[config.mk]
export PLATFORM = ihp-sg13g2
export DESIGN_NAME = alu_core
export DESIGN_NICKNAME = d
export VERILOG_FILES = /design/src/rtl/alu_pkg.sv /design/src/rtl/alu_addsub.sv /design/src/rtl/alu_core.sv
export SDC_FILE = /design/constraint.sdc
export NUM_CORES = 1
export LEC_CHECK = 0
export BUFFER_PORTS_ARGS = -buffer_cell sg13g2_buf_2
export CORE_MARGIN = 20
export CORE_UTILIZATION = 40
export DETAILED_ROUTE_END_ITERATION = 12
export GPL_TIMING_DRIVEN = 0
export HOLD_SLACK_MARGIN = 0.03
export PLACE_DENSITY_LB_ADDON = 0.15
export SLEW_MARGIN = 20
export SYNTH_ARGS = -nofsm -noshare
export SYNTH_HDL_FRONTEND = slang
export SYNTH_SLANG_ARGS = --single-unit
export TNS_END_PERCENT = 100
[constraint.sdc]
create_clock -name Clk_i -period 6.8 [get_ports Clk_i]
set_input_delay 0.34 -clock Clk_i [delete_from_list [all_inputs] [get_ports Clk_i]]
set_output_delay 0.34 -clock Clk_i [all_outputs]
set_load 0.03 [all_outputs]
[src/rtl/alu_pkg.sv]
// Shared definitions for the registered integer ALU: opcode encoding
// and the default datapath width.
package alu_pkg;

    localparam int DATA_W_DEF = 32;

    typedef enum logic [1:0] {
        OPC_ADD = 2'd0,
        OPC_SUB = 2'd1,
        OPC_AND = 2'd2,
        OPC_OR  = 2'd3
    } opc_e;

endpackage : alu_pkg

[src/rtl/alu_addsub.sv]
// Combinational DATA_W+1 bit adder/subtractor. The extra top bit is the
// unsigned carry on add, and the borrow (A < B) on subtract.
module alu_addsub #(
    parameter int DATA_W = alu_pkg::DATA_W_DEF
) (
    input  logic [DATA_W-1:0] a_i,
    input  logic [DATA_W-1:0] b_i,
    input  logic              sub_i,
    output logic [DATA_W-1:0] sum_o,
    output logic              cb_o
);

    logic [DATA_W:0] extA;
    logic [DATA_W:0] extB;
    logic [DATA_W:0] extRes;

    assign extA = {1'b0, a_i};
    assign extB = {1'b0, b_i};

    // Zero-extending both operands makes the top result bit the carry on
    // add and the borrow on subtract without any extra compare logic.
    always_comb begin
        extRes = '0;
        if (sub_i) begin
            extRes = extA - extB;
        end else begin
            extRes = extA + extB;
        end
    end

    assign sum_o = extRes[DATA_W-1:0];
    assign cb_o  = extRes[DATA_W];

endmodule : alu_addsub

[src/rtl/alu_core.sv]
// Registered two-operand ALU (ADD/SUB/AND/OR) with one cycle latency.
// Outputs are forced to zero while reset is asserted, independent of the
// clock, so downstream logic never sees a stale result during reset.
module alu_core
    import alu_pkg::*;
#(
    parameter int DATA_W = DATA_W_DEF
) (
    input  logic              Clk_i,
    input  logic              Reset_n_i,
    input  logic [1:0]        Opc_i,
    input  logic [DATA_W-1:0] DinA_i,
    input  logic [DATA_W-1:0] DinB_i,
    output logic [DATA_W-1:0] Dout_o,
    output logic              OverFlow_o
);

    opc_e              opc;
    logic [DATA_W-1:0] addSubRes;
    logic              addSubCb;
    logic [DATA_W-1:0] result_d;
    logic [DATA_W-1:0] result_q;
    logic              flag_d;
    logic              flag_q;

    assign opc = opc_e'(Opc_i);

    alu_addsub #(
        .DATA_W (DATA_W)
    ) u_addsub (
        .a_i   (DinA_i),
        .b_i   (DinB_i),
        .sub_i (opc == OPC_SUB),
        .sum_o (addSubRes),
        .cb_o  (addSubCb)
    );

    // Select the next result and flag by opcode; logic ops never set the flag.
    always_comb begin
        result_d = '0;
        flag_d   = 1'b0;
        case (opc)
            OPC_ADD, OPC_SUB: begin
                result_d = addSubRes;
                flag_d   = addSubCb;
            end
            OPC_AND: result_d = DinA_i & DinB_i;
            OPC_OR:  result_d = DinA_i | DinB_i;
            default: begin
                result_d = '0;
                flag_d   = 1'b0;
            end
        endcase
    end

    // Capture a new result every cycle; a reset edge discards any pending value.
    always_ff @(posedge Clk_i) begin
        if (!Reset_n_i) begin
            result_q <= '0;
            flag_q   <= 1'b0;
        end else begin
            result_q <= result_d;
            flag_q   <= flag_d;
        end
    end

    assign Dout_o     = Reset_n_i ? result_q : '0;
    assign OverFlow_o = Reset_n_i ? flag_q   : 1'b0;

endmodule : alu_core

[ihp-sg13g2_excerpts/config.mk]
# Some lines of ihp-sg13g2/config.mk
# The design's config.mk overrides what is set with ?=.
export DONT_USE_CELLS += \
sg13g2_lgcp_1 \
sg13g2_sighold \
sg13g2_slgcp_1 \
sg13g2_dfrbp_2
export IO_PLACER_V ?= Metal2
export IO_PLACER_H ?= Metal3
export MIN_ROUTING_LAYER    ?= Metal2
export MAX_ROUTING_LAYER    ?= Metal5
[ihp-sg13g2_excerpts/tech.lef]
# Some lines of ihp-sg13g2/lef/sg13g2_tech.lef
LAYER Metal1
  TYPE ROUTING ;
  DIRECTION HORIZONTAL ;
  PITCH 0.42 ;
  WIDTH 0.16 ;
END Metal1
LAYER Metal2
  TYPE ROUTING ;
  DIRECTION VERTICAL ;
  PITCH 0.48 ;
  WIDTH 0.20 ;
END Metal2
LAYER Metal3
  TYPE ROUTING ;
  DIRECTION HORIZONTAL ;
  PITCH 0.42 ;
  WIDTH 0.20 ;
END Metal3
LAYER Metal4
  TYPE ROUTING ;
  DIRECTION VERTICAL ;
  PITCH 0.48 ;
  WIDTH 0.20 ;
END Metal4
LAYER Metal5
  TYPE ROUTING ;
  DIRECTION HORIZONTAL ;
  PITCH 0.42 ;
  WIDTH 0.20 ;
END Metal5
# Some lines of ihp-sg13g2/lef/sg13g2_stdcell.lef
SITE CoreSite
  CLASS CORE ;
  SIZE 0.48 BY 3.78 ;
END CoreSite
[ihp-sg13g2_excerpts/setRC.tcl]
# Some lines of ihp-sg13g2/setRC.tcl
# Resistance in kohm and capacitance in pF, per um of wire. Final timing uses extracted values instead.
set_layer_rc -layer Metal2 -resistance 2.53519E-03 -capacitance 1.69121E-04
set_layer_rc -layer Metal3 -resistance 1.54329E-03 -capacitance 1.82832E-04
set_layer_rc -layer Metal4 -resistance 6.31424E-04 -capacitance 1.66454E-04
set_layer_rc -layer Metal5 -resistance 6.84051E-04 -capacitance 8.57431E-05
set_wire_rc -signal -resistance 2.07259E-03 -capacitance 1.73072E-04
set_wire_rc -clock -resistance 2.48603E-03 -capacitance 1.44812E-04
[ihp-sg13g2_excerpts/cells.lib]
/* Excerpt of the cell library that the flow read, with its values unchanged. Cells: for some kinds
   of gate, the type with the most instances after synthesis of the first run. Some cells of the
   worst setup path after layout of the first run are included. Some of that path's arcs have their
   delay table, in full. Of an arc's conditions, only those that set its delay on the path are kept.
   The other tables are samples, cut to their first index points. Other cells, attributes and tables
   are omitted. */
/* ihp-sg13g2/lib/sg13g2_stdcell_typ_1p20V_25C.lib */
library (sg13g2_stdcell_typ_1p20V_25C) {
  delay_model : table_lookup;
  capacitive_load_unit (1,pf);
  leakage_power_unit : "1pW";
  time_unit : "1ns";
  voltage_unit : "1V";
  nom_temperature : 25;
  nom_voltage : 1.2;
  operating_conditions (sg13g2_stdcell_typ_1p20V_25C) {
    process : 1;
    temperature : 25;
    voltage : 1.2;
  }
  power_lut_template (POWER_7x7ds1) {
    variable_1 : input_transition_time;
    variable_2 : total_output_net_capacitance;
  }
  lu_table_template (TIMING_DELAY_7x7ds1) {
    variable_1 : input_net_transition;
    variable_2 : total_output_net_capacitance;
  }
  cell (sg13g2_a21oi_1) {
    area : 9.072;
    cell_leakage_power : 114.477;
    pin (Y) {
      direction : "output";
      function : "!((A1*A2)+B1)";
    }
    pin (A1) {
      direction : "input";
      capacitance : 0.00301392;
    }
    pin (A2) {
      direction : "input";
      capacitance : 0.00304949;
    }
    pin (B1) {
      direction : "input";
      capacitance : 0.00287829;
    }
  }
  cell (sg13g2_a22oi_1) {
    area : 10.8486;
    pin (Y) {
      direction : "output";
      function : "!((A1*A2)+(B1*B2))";
      timing () {
        related_pin : "A2";
        timing_sense : negative_unate;
        timing_type : combinational;
        when : "(A1 * B1)";
        cell_fall (TIMING_DELAY_7x7ds1) {
          index_1 ("0.0186, 0.0966, 0.174, 0.3294, 0.6408, 1.263, 2.5074");
          index_2 ("0.001, 0.0234, 0.039, 0.0648, 0.108, 0.18, 0.3");
          values ( \
            "0.0483823, 0.143352, 0.207556, 0.313234, 0.489833, 0.783476, 1.27286", \
            "0.0785711, 0.180684, 0.24529, 0.35105, 0.527692, 0.821877, 1.31111", \
            "0.0991092, 0.213344, 0.280313, 0.387183, 0.563914, 0.857796, 1.34772", \
            "0.128457, 0.267354, 0.341973, 0.455268, 0.635353, 0.929886, 1.41931", \
            "0.169431, 0.35269, 0.443231, 0.572798, 0.768603, 1.07312, 1.56514", \
            "0.22376, 0.479604, 0.596449, 0.759849, 0.99071, 1.33081, 1.84813", \
            "0.296955, 0.653392, 0.818748, 1.03711, 1.3335, 1.7479, 2.33821" \
          );
        }
      }
    }
    pin (A1) {
      direction : "input";
      capacitance : 0.00310361;
    }
    pin (A2) {
      direction : "input";
      capacitance : 0.00309569;
    }
    pin (B1) {
      direction : "input";
      capacitance : 0.00303787;
    }
    pin (B2) {
      direction : "input";
      capacitance : 0.00301539;
    }
  }
  cell (sg13g2_buf_1) {
    area : 7.2576;
    cell_leakage_power : 110.317;
    pin (X) {
      direction : "output";
      function : "A";
    }
    pin (A) {
      direction : "input";
      capacitance : 0.00226339;
    }
  }
  cell (sg13g2_buf_2) {
    area : 9.072;
    pin (X) {
      direction : "output";
      function : "A";
      timing () {
        related_pin : "A";
        timing_sense : positive_unate;
        timing_type : combinational;
        cell_fall (TIMING_DELAY_7x7ds1) {
          index_1 ("0.0186, 0.0966, 0.174, 0.3294, 0.6408, 1.263, 2.5074");
          index_2 ("0.001, 0.0468, 0.078, 0.1296, 0.216, 0.36, 0.6");
          values ( \
            "0.0610477, 0.122568, 0.157706, 0.215185, 0.311077, 0.470558, 0.736255", \
            "0.0973287, 0.160149, 0.195372, 0.252816, 0.348678, 0.508213, 0.773823", \
            "0.121182, 0.185907, 0.221283, 0.278717, 0.374545, 0.533945, 0.799671", \
            "0.154834, 0.224317, 0.259635, 0.317004, 0.4127, 0.572011, 0.837483", \
            "0.200369, 0.278554, 0.314848, 0.371552, 0.466412, 0.625818, 0.890958", \
            "0.25536, 0.348347, 0.386094, 0.442896, 0.537948, 0.696205, 0.961124", \
            "0.323575, 0.436744, 0.478766, 0.539276, 0.635419, 0.794093, 1.05872" \
          );
        }
      }
    }
    pin (A) {
      direction : "input";
      capacitance : 0.00261926;
    }
  }
  cell (sg13g2_nor4_2) {
    area : 21.7728;
    pin (Y) {
      direction : "output";
      function : "!(A+B+C+D)";
      timing () {
        related_pin : "B";
        timing_sense : negative_unate;
        timing_type : combinational;
        cell_rise (TIMING_DELAY_7x7ds1) {
          index_1 ("0.0186, 0.0966, 0.174, 0.3294, 0.6408, 1.263, 2.5074");
          index_2 ("0.001, 0.0468, 0.078, 0.1296, 0.216, 0.36, 0.6");
          values ( \
            "0.106402, 0.381209, 0.565723, 0.870422, 1.38039, 2.23012, 3.64633", \
            "0.131772, 0.407908, 0.592791, 0.898184, 1.40872, 2.25888, 3.6756", \
            "0.148284, 0.429142, 0.614416, 0.91995, 1.43094, 2.28123, 3.69725", \
            "0.171035, 0.469407, 0.655678, 0.961455, 1.47611, 2.32276, 3.73989", \
            "0.198486, 0.541047, 0.735455, 1.04524, 1.55715, 2.40812, 3.82583", \
            "0.229612, 0.652975, 0.869757, 1.19948, 1.724, 2.5772, 3.99471", \
            "0.283305, 0.82364, 1.08197, 1.45514, 2.02385, 2.90841, 4.33699" \
          );
        }
      }
    }
    pin (A) {
      direction : "input";
      capacitance : 0.00575888;
    }
    pin (B) {
      direction : "input";
      capacitance : 0.00571716;
    }
    pin (C) {
      direction : "input";
      capacitance : 0.00567206;
    }
    pin (D) {
      direction : "input";
      capacitance : 0.00553397;
    }
  }
  cell (sg13g2_o21ai_1) {
    area : 9.072;
    cell_leakage_power : 126.64;
    pin (Y) {
      direction : "output";
      function : "!((A1+A2)*B1)";
      internal_power () {
        related_pin : "B1";
        rise_power (POWER_7x7ds1) {
          index_1 ("0.0186, 0.0966, 0.174");
          index_2 ("0.001, 0.0234");
          values ( \
            "0.00172614, 0.00224959", \
            "0.00156982, 0.00200902", \
            "0.00172095, 0.00186158" \
          );
        }
      }
    }
    pin (A1) {
      direction : "input";
      capacitance : 0.00337155;
    }
    pin (A2) {
      direction : "input";
      capacitance : 0.0033406;
    }
    pin (B1) {
      direction : "input";
      capacitance : 0.00320963;
    }
  }
}
Cells and area after synthesis of the first run, for the excerpt's cell types
instances and area
  cell type                      number  area of all instances (µm²)
  o21ai_1                        101     916.3
  a21oi_1                        95      861.8
  buf_1                          81      587.9
  a22oi_1                        18      195.3
  buf_2                          9       81.6
  nor4_2                         5       108.9
  types not in the excerpt (29)  579     7261.2
  total                          888     10013.0

Cell delays on the worst setup path of the routed design of the first run
Loads are pin plus wire capacitance. Wire resistance can move a delay away from a plain table lookup.

launch
  kind = input-to-reg
  arrival at the input port = 0.3400 ns

arcs
  cell type         timing arc  edges       wire delay to the input (ns)  slew at the input (ns)  fanout  load capacitance (pF)  cell delay (ns)
  buf_4             A->X        fall->fall  0.0002                        0.0003                  2       0.0119                 0.0612
  buf_1             A->X        fall->fall  0.0002                        0.0232                  8       0.0493                 0.1672
  or4_1             B->X        fall->fall  0.0009                        0.1570                  1       0.0041                 0.2354
  buf_4             A->X        fall->fall  0.0000                        0.0456                  2       0.0090                 0.0809
  buf_1             A->X        fall->fall  0.0001                        0.0229                  8       0.0503                 0.1689
  o21ai_1           A2->Y       fall->rise  0.0015                        0.1599                  3       0.0173                 0.2327
  xnor2_1           A->Y        rise->rise  0.0002                        0.2106                  3       0.0150                 0.2000
  o21ai_1           B1->Y       rise->fall  0.0001                        0.1628                  1       0.0079                 0.1015
  nor4_1            D->Y        fall->rise  0.0001                        0.0784                  2       0.0105                 0.2049
  a22oi_1           A2->Y       rise->fall  0.0001                        0.2298                  1       0.0036                 0.1236
  buf_2             A->X        fall->fall  0.0000                        0.0768                  5       0.0287                 0.1257
  o21ai_1           A1->Y       fall->rise  0.0003                        0.0567                  1       0.0063                 0.1181
  [... 2 more ...]  -           -           -                             -                       -       -                      -
  nand3_1           C->Y        rise->fall  0.0000                        0.0491                  3       0.0154                 0.1558
  a21o_1            A1->X       fall->fall  0.0001                        0.1758                  4       0.0169                 0.1890
  a21o_1            A1->X       fall->fall  0.0002                        0.0692                  1       0.0039                 0.1197
  buf_2             A->X        fall->fall  0.0000                        0.0297                  5       0.0255                 0.0990
  and2_1            A->X        fall->fall  0.0003                        0.0509                  1       0.0071                 0.0857
  nor4_2            B->Y        fall->rise  0.0001                        0.0330                  4       0.0315                 0.2942
  a221oi_1          A2->Y       rise->fall  0.0007                        0.3120                  1       0.0079                 0.1844
  nor2_2            A->Y        fall->rise  0.0001                        0.1260                  2       0.0112                 0.1031
  nor2b_1           A->Y        rise->fall  0.0001                        0.0712                  1       0.0042                 0.0460
  o21ai_1           A2->Y       fall->rise  0.0000                        0.0299                  2       0.0129                 0.1469
  or3_1             B->X        rise->rise  0.0002                        0.1570                  1       0.0039                 0.1299
  nand3_1           A->Y        rise->fall  0.0000                        0.0314                  1       0.0076                 0.0888

at the end point
  arrival = 4.0542 ns
  required time = 6.8552 ns
  slack = 2.8010 ns

==> flow_metrics.tcl, run 1 <==
set metrics [dict create \
    cp-start-kind "input pin" \
    power.leakage_nw 844 \
    tightest_slew_ns 0.343 \
    cts_setup_buffers 0 \
    ant_nets 0 \
    clock-sinks 33 \
    cap_violations 0 \
    antenna_found_initial 0 \
    gr-total-overflow 0 \
    syn_avg_cell_area_sq_um 11.3 \
    final-setup-viol-count 0 \
    crit_type "in -> reg" \
    dieArea_sq_mm 0.0393 \
    cp-endpoint "result_q[30]" \
    fmax_mhz 250 \
    drv_slew 0 \
    cts_hold_buf 0 \
    dieWidth_um 198 \
    rsz0062_at_grt "false" \
    postSynthCellCount 888 \
    diodes 0 \
    cts_resized 0 \
    hp-class "in -> reg" \
    arrival_ns 4.05 \
    grt_max_degree 9 \
    fill_cells 1632 \
    endpoint_kind "flip-flop" \
    ys.flop_type "dfrbpq_1" \
    firstDrtPassIters 5 \
    grt_use_total_pct 9.50 \
    max-slew-margin-rel_pct 86.3 \
    final_net_count 1113 \
    fp.dieH_um 198 \
    fin_tns_setup_ns 0 \
    final_common_cell "buf_1" \
    area_growth_pct 14.2 \
    place_hpwl_mm 23.2 \
    avgRoutedWirePerCell_um 26.7 \
    cp-startpoint "DinB_i[3]" \
    pwr_density_cell_mw_per_mm2 66.8 \
    cts-buffers-inserted 9 \
    path_clk_slew_ns 0.04 \
    io_pins 101 \
    drv_fanout 0 \
    drc 0 \
    cts_root_buf "buf_8" \
    grt_pass1_vias 6266 \
    total_power_mw 0.764 \
    rows 41 \
    period_needed_ns 4.00 \
    ys_types 35 \
    start_util_pct 40.9 \
    layout_common_cells "136 x buf_1, 101 x o21ai_1, 95 x a21oi_1" \
    core_area_sq_mm 0.0245 \
    clock_tree.buffer_depth 2 \
    netlist_area_sq_mm 0.0100 \
    wl_mm 28.1 \
    drt_first_iter_violations 419 \
    ys_seq_elements 33 \
    worstPathMaxFanout 8 \
    synth_seq_area_share_pct 16.1 \
    routabilityCongestion 0.527 \
    cp_data_required_time_ns 6.86 \
    yosysWarnings 1 \
    hold_ws_ns 0.342 \
    grt_first_pass_wirelength_mm 42.5 \
    tapCellCount 0 \
    cts_tree "built" \
    fin_crit_sh_pct 58.8 \
    vdd_ir_drop_max_mv 6.95 \
    routed_via_density 6.19 \
    h-tree-depth 3 \
    drive_gt1_share_pct 9.43 \
    hold_viol_final 0 \
    io_buffers 59 \
    outcome "complete, no violations" \
    vias 6502 \
]
## worst min path at each step
stage	start	endpoint	slack, ns	cells past startpoint
after floorplan	DinB_i[15]	result_q[15]	0.46	2
after global placement	DinB_i[2]	result_q[2]	0.56	3
after detailed placement	DinB_i[0]	result_q[0]	0.53	3
after CTS	DinB_i[0]	result_q[0]	0.33	3
after global routing	DinB_i[0]	result_q[0]	0.33	3
final	DinB_i[0]	result_q[0]	0.34	3
## worst max-delay path, stage by stage
cell and delay [ns]:
buf_4 0.06, buf_1 0.17, or4_1 0.24, buf_4 0.08, buf_1 0.17, o21ai_1 0.23, xnor2_1 0.20, o21ai_1 0.10
nor4_1 0.20, a22oi_1 0.12, buf_2 0.13, o21ai_1 0.12, buf_2 0.13, a21o_1 0.12, nand3_1 0.16, a21o_1 0.19
a21o_1 0.12, buf_2 0.10, and2_1 0.09, nor4_2 0.29, a221oi_1 0.18, nor2_2 0.10, nor2b_1 0.05, o21ai_1 0.15
or3_1 0.13, nand3_1 0.09
## Yosys cell counts, types with 2 or more instances
master    instances  area (sq um)
or4_1             4          58.1
a22oi_1          18           195
nor2b_1          11          99.8
buf_4             9           131
and3_1            3          38.1
a21o_1           17           216
and2_1           58           526
nor3_1           26           236
a221oi_1         35           508
nand3_1          31           281
nand2_2           2          21.8
nor4_2            5           109
nand3b_1          6          76.2
buf_2             9          81.6
mux2_1            7           127
nor2_2            3          32.7
nor2_1           78           566
dfrbpq_1         33          1620
a21oi_1          95           862
xnor2_1          69          1000
or3_1             9           114
xor2_1           24           348
nand2b_1         20           181
buf_1            81           588
inv_1            27           147
nor4_1            8          87.1
nand4_1           9          98.0
or2_1            20           181
and4_1            4          58.1
o21ai_1         101           916
nand2_1          62           450
## sequential cells by signal (all words and copies together) (netlist names)
| signal | count |
|---|---|
| result_q | 32 |
| flag_q | 1 |
## metrics by stage
stage               instance area, sq um  util, %  std cells  setup slack (ns)
finish                             11400     46.7       1050              2.80
floorplan                          10200        -        920              3.66
detailed placement                 11200     45.7       1034              2.71
global placement                   10800     44.1        979              2.97
global route                       11400     46.7       1050              2.53
CTS                                11400     46.7       1050              2.90
## cell families (layout without fill, tap and decap cells)
family / after synthesis / in the layout / share of synthesized area, %
DFF: 33 / 33 / 16.1
AOI/OAI and AO/OA: 268 / 268 / 27.2
xor gates and xnor gates: 93 / 93 / 13.5
buffers and inverters: 127 / 257 / 9.69
muxes: 7 / 7 / 1.27
other: 1 / 33 / 0.0725
and+or+nand+nor: 359 / 359 / 32.1
## power breakdown
| part | switching (mW) | internal, mW |
|---|---|---|
| clock | 0.0686 | 0.100 |
| combinational | 0.180 | 0.121 |
| sequential | 0.00298 | 0.290 |
## final cells by class
class                      count  area [sq um]  share of cell area (%)
buffer                       100           824                    7.21
tie                           33           240                    2.10
clock inverter                 7          38.1                   0.333
timing repair buffer         114           934                    8.17
clock buffer                   9           212                    1.86
multi-input combinational    727          7420                    64.9
sequential                    33          1620                    14.1
inverter                      27           147                    1.29
## routing by layer
layer   routed length [um]  part of all wire [%]  GRT usage, %
Metal2               13800                    49          23.3
Metal3               12900                    46          15.6
Metal4                1420                   5.1        0.0342
Metal5                  38                  0.14             0
Note: power is estimated with default switching activity, not from simulation.
==> run 2, diff against run 1 <==
clock period = 4.05 ns   (was 6.8 ns; I/O delays follow)
==> flow_metrics.tcl, run 2 (same netlist as run 1, synthesis figures left out) <==
set metrics [dict create \
    io_buffers 59 \
    fin_crit_sh_pct 92.6 \
    final-setup-viol-count 0 \
    grt_use_total_pct 9.50 \
    pwr_density_cell_mw_per_mm2 112 \
    ant_nets 0 \
    final_common_cell "buf_1" \
    setup_ws_ns 0.298 \
    largest_reg_flops 32 \
    drv_fanout 0 \
    grt_max_degree 9 \
    post-place-ws_ns 0.0961 \
    diodes 0 \
    fin_tns_setup_ns 0 \
    start_util_pct 40.9 \
    fmax_mhz 267 \
    area_growth_pct 14.6 \
    cp_data_required_time_ns 4.11 \
    worstPathMaxFanout 8 \
    cp-start-kind "input pin" \
    vdd_ir_drop_max_mv 11.8 \
    vias 6524 \
    power.leakage_nw 842 \
    critPathMaxStageDelay_ns 0.24 \
    dieWidth_um 198 \
    crit_type "in -> reg" \
    avgRoutedWirePerCell_um 26.6 \
    layout_common_cells "140 x buf_1, 101 x o21ai_1, 95 x a21oi_1" \
    cts_root_buf "buf_8" \
    critPathSlowestCell "or4_1" \
    rows 41 \
    max-slew-margin-rel_pct 86.3 \
    cts-buffers-inserted 9 \
    hp-class "in -> reg" \
    core_area_sq_mm 0.0245 \
    io_pins 101 \
    cts_tree "built" \
    hold_viol_final 0 \
    top_register "result_q" \
    hold_ws_ns 0.203 \
    tightest_slew_ns 0.342 \
    gr-total-overflow 0 \
    drv_slew 0 \
    drc 0 \
    clock-sinks 33 \
    antenna_found_initial 0 \
    top_regs "result_q x32, flag_q x1" \
    drt_first_iter_violations 376 \
    cts_hold_buf 0 \
    clock_tree.buffer_depth 2 \
    place_hpwl_mm 23.2 \
    rsz0062_at_grt "false" \
    wl_mm 28.1 \
    tapCellCount 0 \
    routed_via_density 6.18 \
    grt_pass1_vias 6266 \
    drive_gt1_share_pct 9.56 \
    arrival_ns 3.81 \
    cap_violations 0 \
    h-tree-depth 3 \
    path_clk_slew_ns 0.04 \
    routabilityCongestion 0.527 \
    grt_first_pass_wirelength_mm 42.5 \
    period_needed_ns 3.75 \
    firstDrtPassIters 4 \
    fp.dieH_um 198 \
    final_net_count 1119 \
    dieArea_sq_mm 0.0393 \
    outcome "complete, no violations" \
    endpoint_kind "flip-flop" \
]
[run 2: cell count changes in the layout (fill, tap and decap cells not counted), sizes merged]
cell | previous run | this run
buf | 223 | 229
[run 2: area by class of cell]
| cell class | instances | area (sq um) |
|---|---|---|
| buffer | 100 | 824 |
| clock buffer | 9 | 212 |
| clock inverter | 7 | 38.1 |
| fill | 1632 | 13000 |
| inverter | 27 | 147 |
| multi-input combinational | 727 | 7420 |
| sequential | 33 | 1620 |
| tie | 33 | 240 |
| timing repair buffer | 120 | 982 |
[run 2: path summary, 6_finish.rpt]
kind       from      endpoint  slack [ns]  depth (start not counted)
max   DinB_i[3]  result_q[30]        0.30                         27
min   DinB_i[0]   result_q[0]        0.20                          3
[run 2: metal layers]
metal | routed length, um | track usage, % | up-vias | part of all wire (%)
Metal5 | 0 | 0 | - | 0
Metal4 | 1370 | 0.0342 | 0 | 4.9
Metal3 | 12900 | 15.6 | 195 | 46
Metal2 | 13800 | 23.3 | 2937 | 49
Metal1 | - | - | 3392 | -
[run 2: metrics by stage]
stage,cell area (sq um),instances,power (mW),utilization [%]
6_report,11500,1056,1.29,46.9
5_1_grt,11500,1056,1.36,46.9
4_1_cts,11400,1050,1.28,46.7
3_5_place_dp,11200,1034,0.996,45.7
3_3_place_gp,10800,979,0.979,44.1
2_1_floorplan,10200,920,0.864,-
[run 2: worst max-delay path, delay by kind of cell]
family | cells | cell delay (ns)
xor gates and xnor gates | 1 | 0.20
buffers and inverters | 8 | 0.97
and+or+nand+nor | 9 | 1.18
AOI/OAI and AO/OA | 9 | 1.26
[run 2: what timing repair did]
item | in CTS | in global routing
setup buffers | 0 | 6
endpoints found under the setup margin | 0 | 2
gates resized for setup | 0 | 0
[run 2: power by group]
part	internal [mW]	switching (mW)
registers	0.486	0.00497
clock network	0.168	0.116
logic	0.207	0.304
total	0.862	0.425
==> run 3, diff against run 2 <==
PLACE_DENSITY = 0.65   (was not set)
PLACE_DENSITY_LB_ADDON = not set   (was 0.15)
clock period = 3.95 ns   (was 4.05 ns; I/O delays follow)
==> flow_metrics.tcl, run 3 (same netlist as run 1, synthesis figures left out) <==
set metrics [dict create \
    outcome "complete, no violations" \
    crit_type "in -> reg" \
    routabilityCongestion 0.517 \
    cp-start-kind "input pin" \
    crit_buf_inv 7 \
    dpl.cell_count 1034 \
    clock-sinks 33 \
    diodes 0 \
    cts_hold_buf 0 \
    wl_mm 26.8 \
    clock_tree.buffer_depth 2 \
    fp.dieH_um 198 \
    rsz0062_at_grt "true" \
    cts_root_buf "buf_8" \
    final_util_pct 46.9 \
    ant_nets 0 \
    layout_common_cells "139 x buf_1, 101 x o21ai_1, 95 x a21oi_1" \
    drv_slew 0 \
    critPathTopFamily "compound AO/OA/AOI/OAI gates" \
    hold-path-cell-count 3 \
    firstDrtPassIters 4 \
    hold_start "DinB_i[0]" \
    total_power_mw 1.31 \
    largest_reg_flops 32 \
    endpoint_kind "flip-flop" \
    start_util_pct 40.9 \
    grt_max_degree 9 \
    period_needed_ns 3.70 \
    grt_first_pass_wirelength_mm 41.0 \
    drive_gt1_share_pct 9.67 \
    pwr_density_cell_mw_per_mm2 114 \
    fmax_mhz 270 \
    antenna_found_initial 0 \
    max-slew-margin-rel_pct 87.4 \
    cts-buffers-inserted 9 \
    fin_crit_sh_pct 93.7 \
    hold_path_end "result_q[0]" \
    avgRoutedWirePerCell_um 25.4 \
    worstPathMaxFanout 8 \
    area_growth_pct 14.7 \
    arrival_ns 3.74 \
    fin_tns_setup_ns 0 \
    core_area_sq_mm 0.0245 \
    tapCellCount 0 \
    hp-class "in -> reg" \
    cap_violations 0 \
    gr-total-overflow 0 \
    cts_tree "built" \
    critPathSlowestCell "or4_1" \
    io_pins 101 \
    top_register "result_q" \
    hold_viol_final 0 \
    cp_data_required_time_ns 3.99 \
    fin_cells 1055 \
    dieWidth_um 198 \
    place_hpwl_mm 22.3 \
    final_common_cell "buf_1" \
    vdd_ir_drop_max_mv 2.10 \
    final-setup-viol-count 0 \
    cp-startpoint "DinB_i[3]" \
    grt_use_total_pct 9.02 \
    top_regs "result_q x32, flag_q x1" \
    crit_top_cell "o21ai_1" \
    dieArea_sq_mm 0.0393 \
    final_net_count 1118 \
    tightest_slew_ns 0.316 \
    path_clk_slew_ns 0.03 \
    h-tree-depth 3 \
    drt_first_iter_violations 507 \
    drv_fanout 0 \
    routed_via_density 6.19 \
    rows 41 \
    vias 6526 \
    power.leakage_nw 839 \
    drc 0 \
    grt_pass1_vias 6287 \
    critPathMaxStageDelay_ns 0.23 \
    hold_ws_ns 0.201 \
    io_buffers 59 \
]
==> run 3: final cells by class <==
cell class                      instances  area [sq um]
Buffer                                100           824
Clock buffer                            9           212
Clock inverter                          7          38.1
Fill cell                            1651         13000
Inverter                               27           147
Multi-Input combinational cell        727          7430
Sequential cell                        33          1620
Tie cell                               33           240
Timing Repair Buffer                  119           974
==> run 3: worst max path at each step <==
stage	slack (ns)	depth (start not counted)	endpoint
final	0.25	26	result_q[30]
after detailed placement	0.02	25	result_q[30]
after global routing	-0.004	26	result_q[30]
after CTS	0.20	25	result_q[30]
after global placement	0.30	25	result_q[30]
after floorplan	0.95	24	result_q[30]
==> run 3: metal layers <==
metal   share of wire, %  vias up  GRT usage (%)  routed length (um)
Metal4               3.5        2              0                 937
Metal2                51     2980           22.3               13700
Metal1                 -     3386              -                   -
Metal5                 0        -              0                   0
Metal3                45      158           14.7               12200
==> run 3: repair_timing <==
item,4_1_cts,5_1_grt
setup endpoints to repair,0,5
setup buffers,0,5
gates resized for setup,0,2
==> run 3: report_power, final <==
part           switching (mW)  total [mW]  internal, mW
combinational           0.309       0.520         0.211
clock                   0.110       0.283         0.172
sequential            0.00492       0.504         0.499
==> run 3: per-stage QoR <==
stage | setup slack, ns | area (sq um)
CTS | 0.196 | 11400
detailed placement | 0.0194 | 11200
floorplan | 0.950 | 10200
global route | -0.00433 | 11500
finish | 0.248 | 11500
global placement | 0.301 | 10800
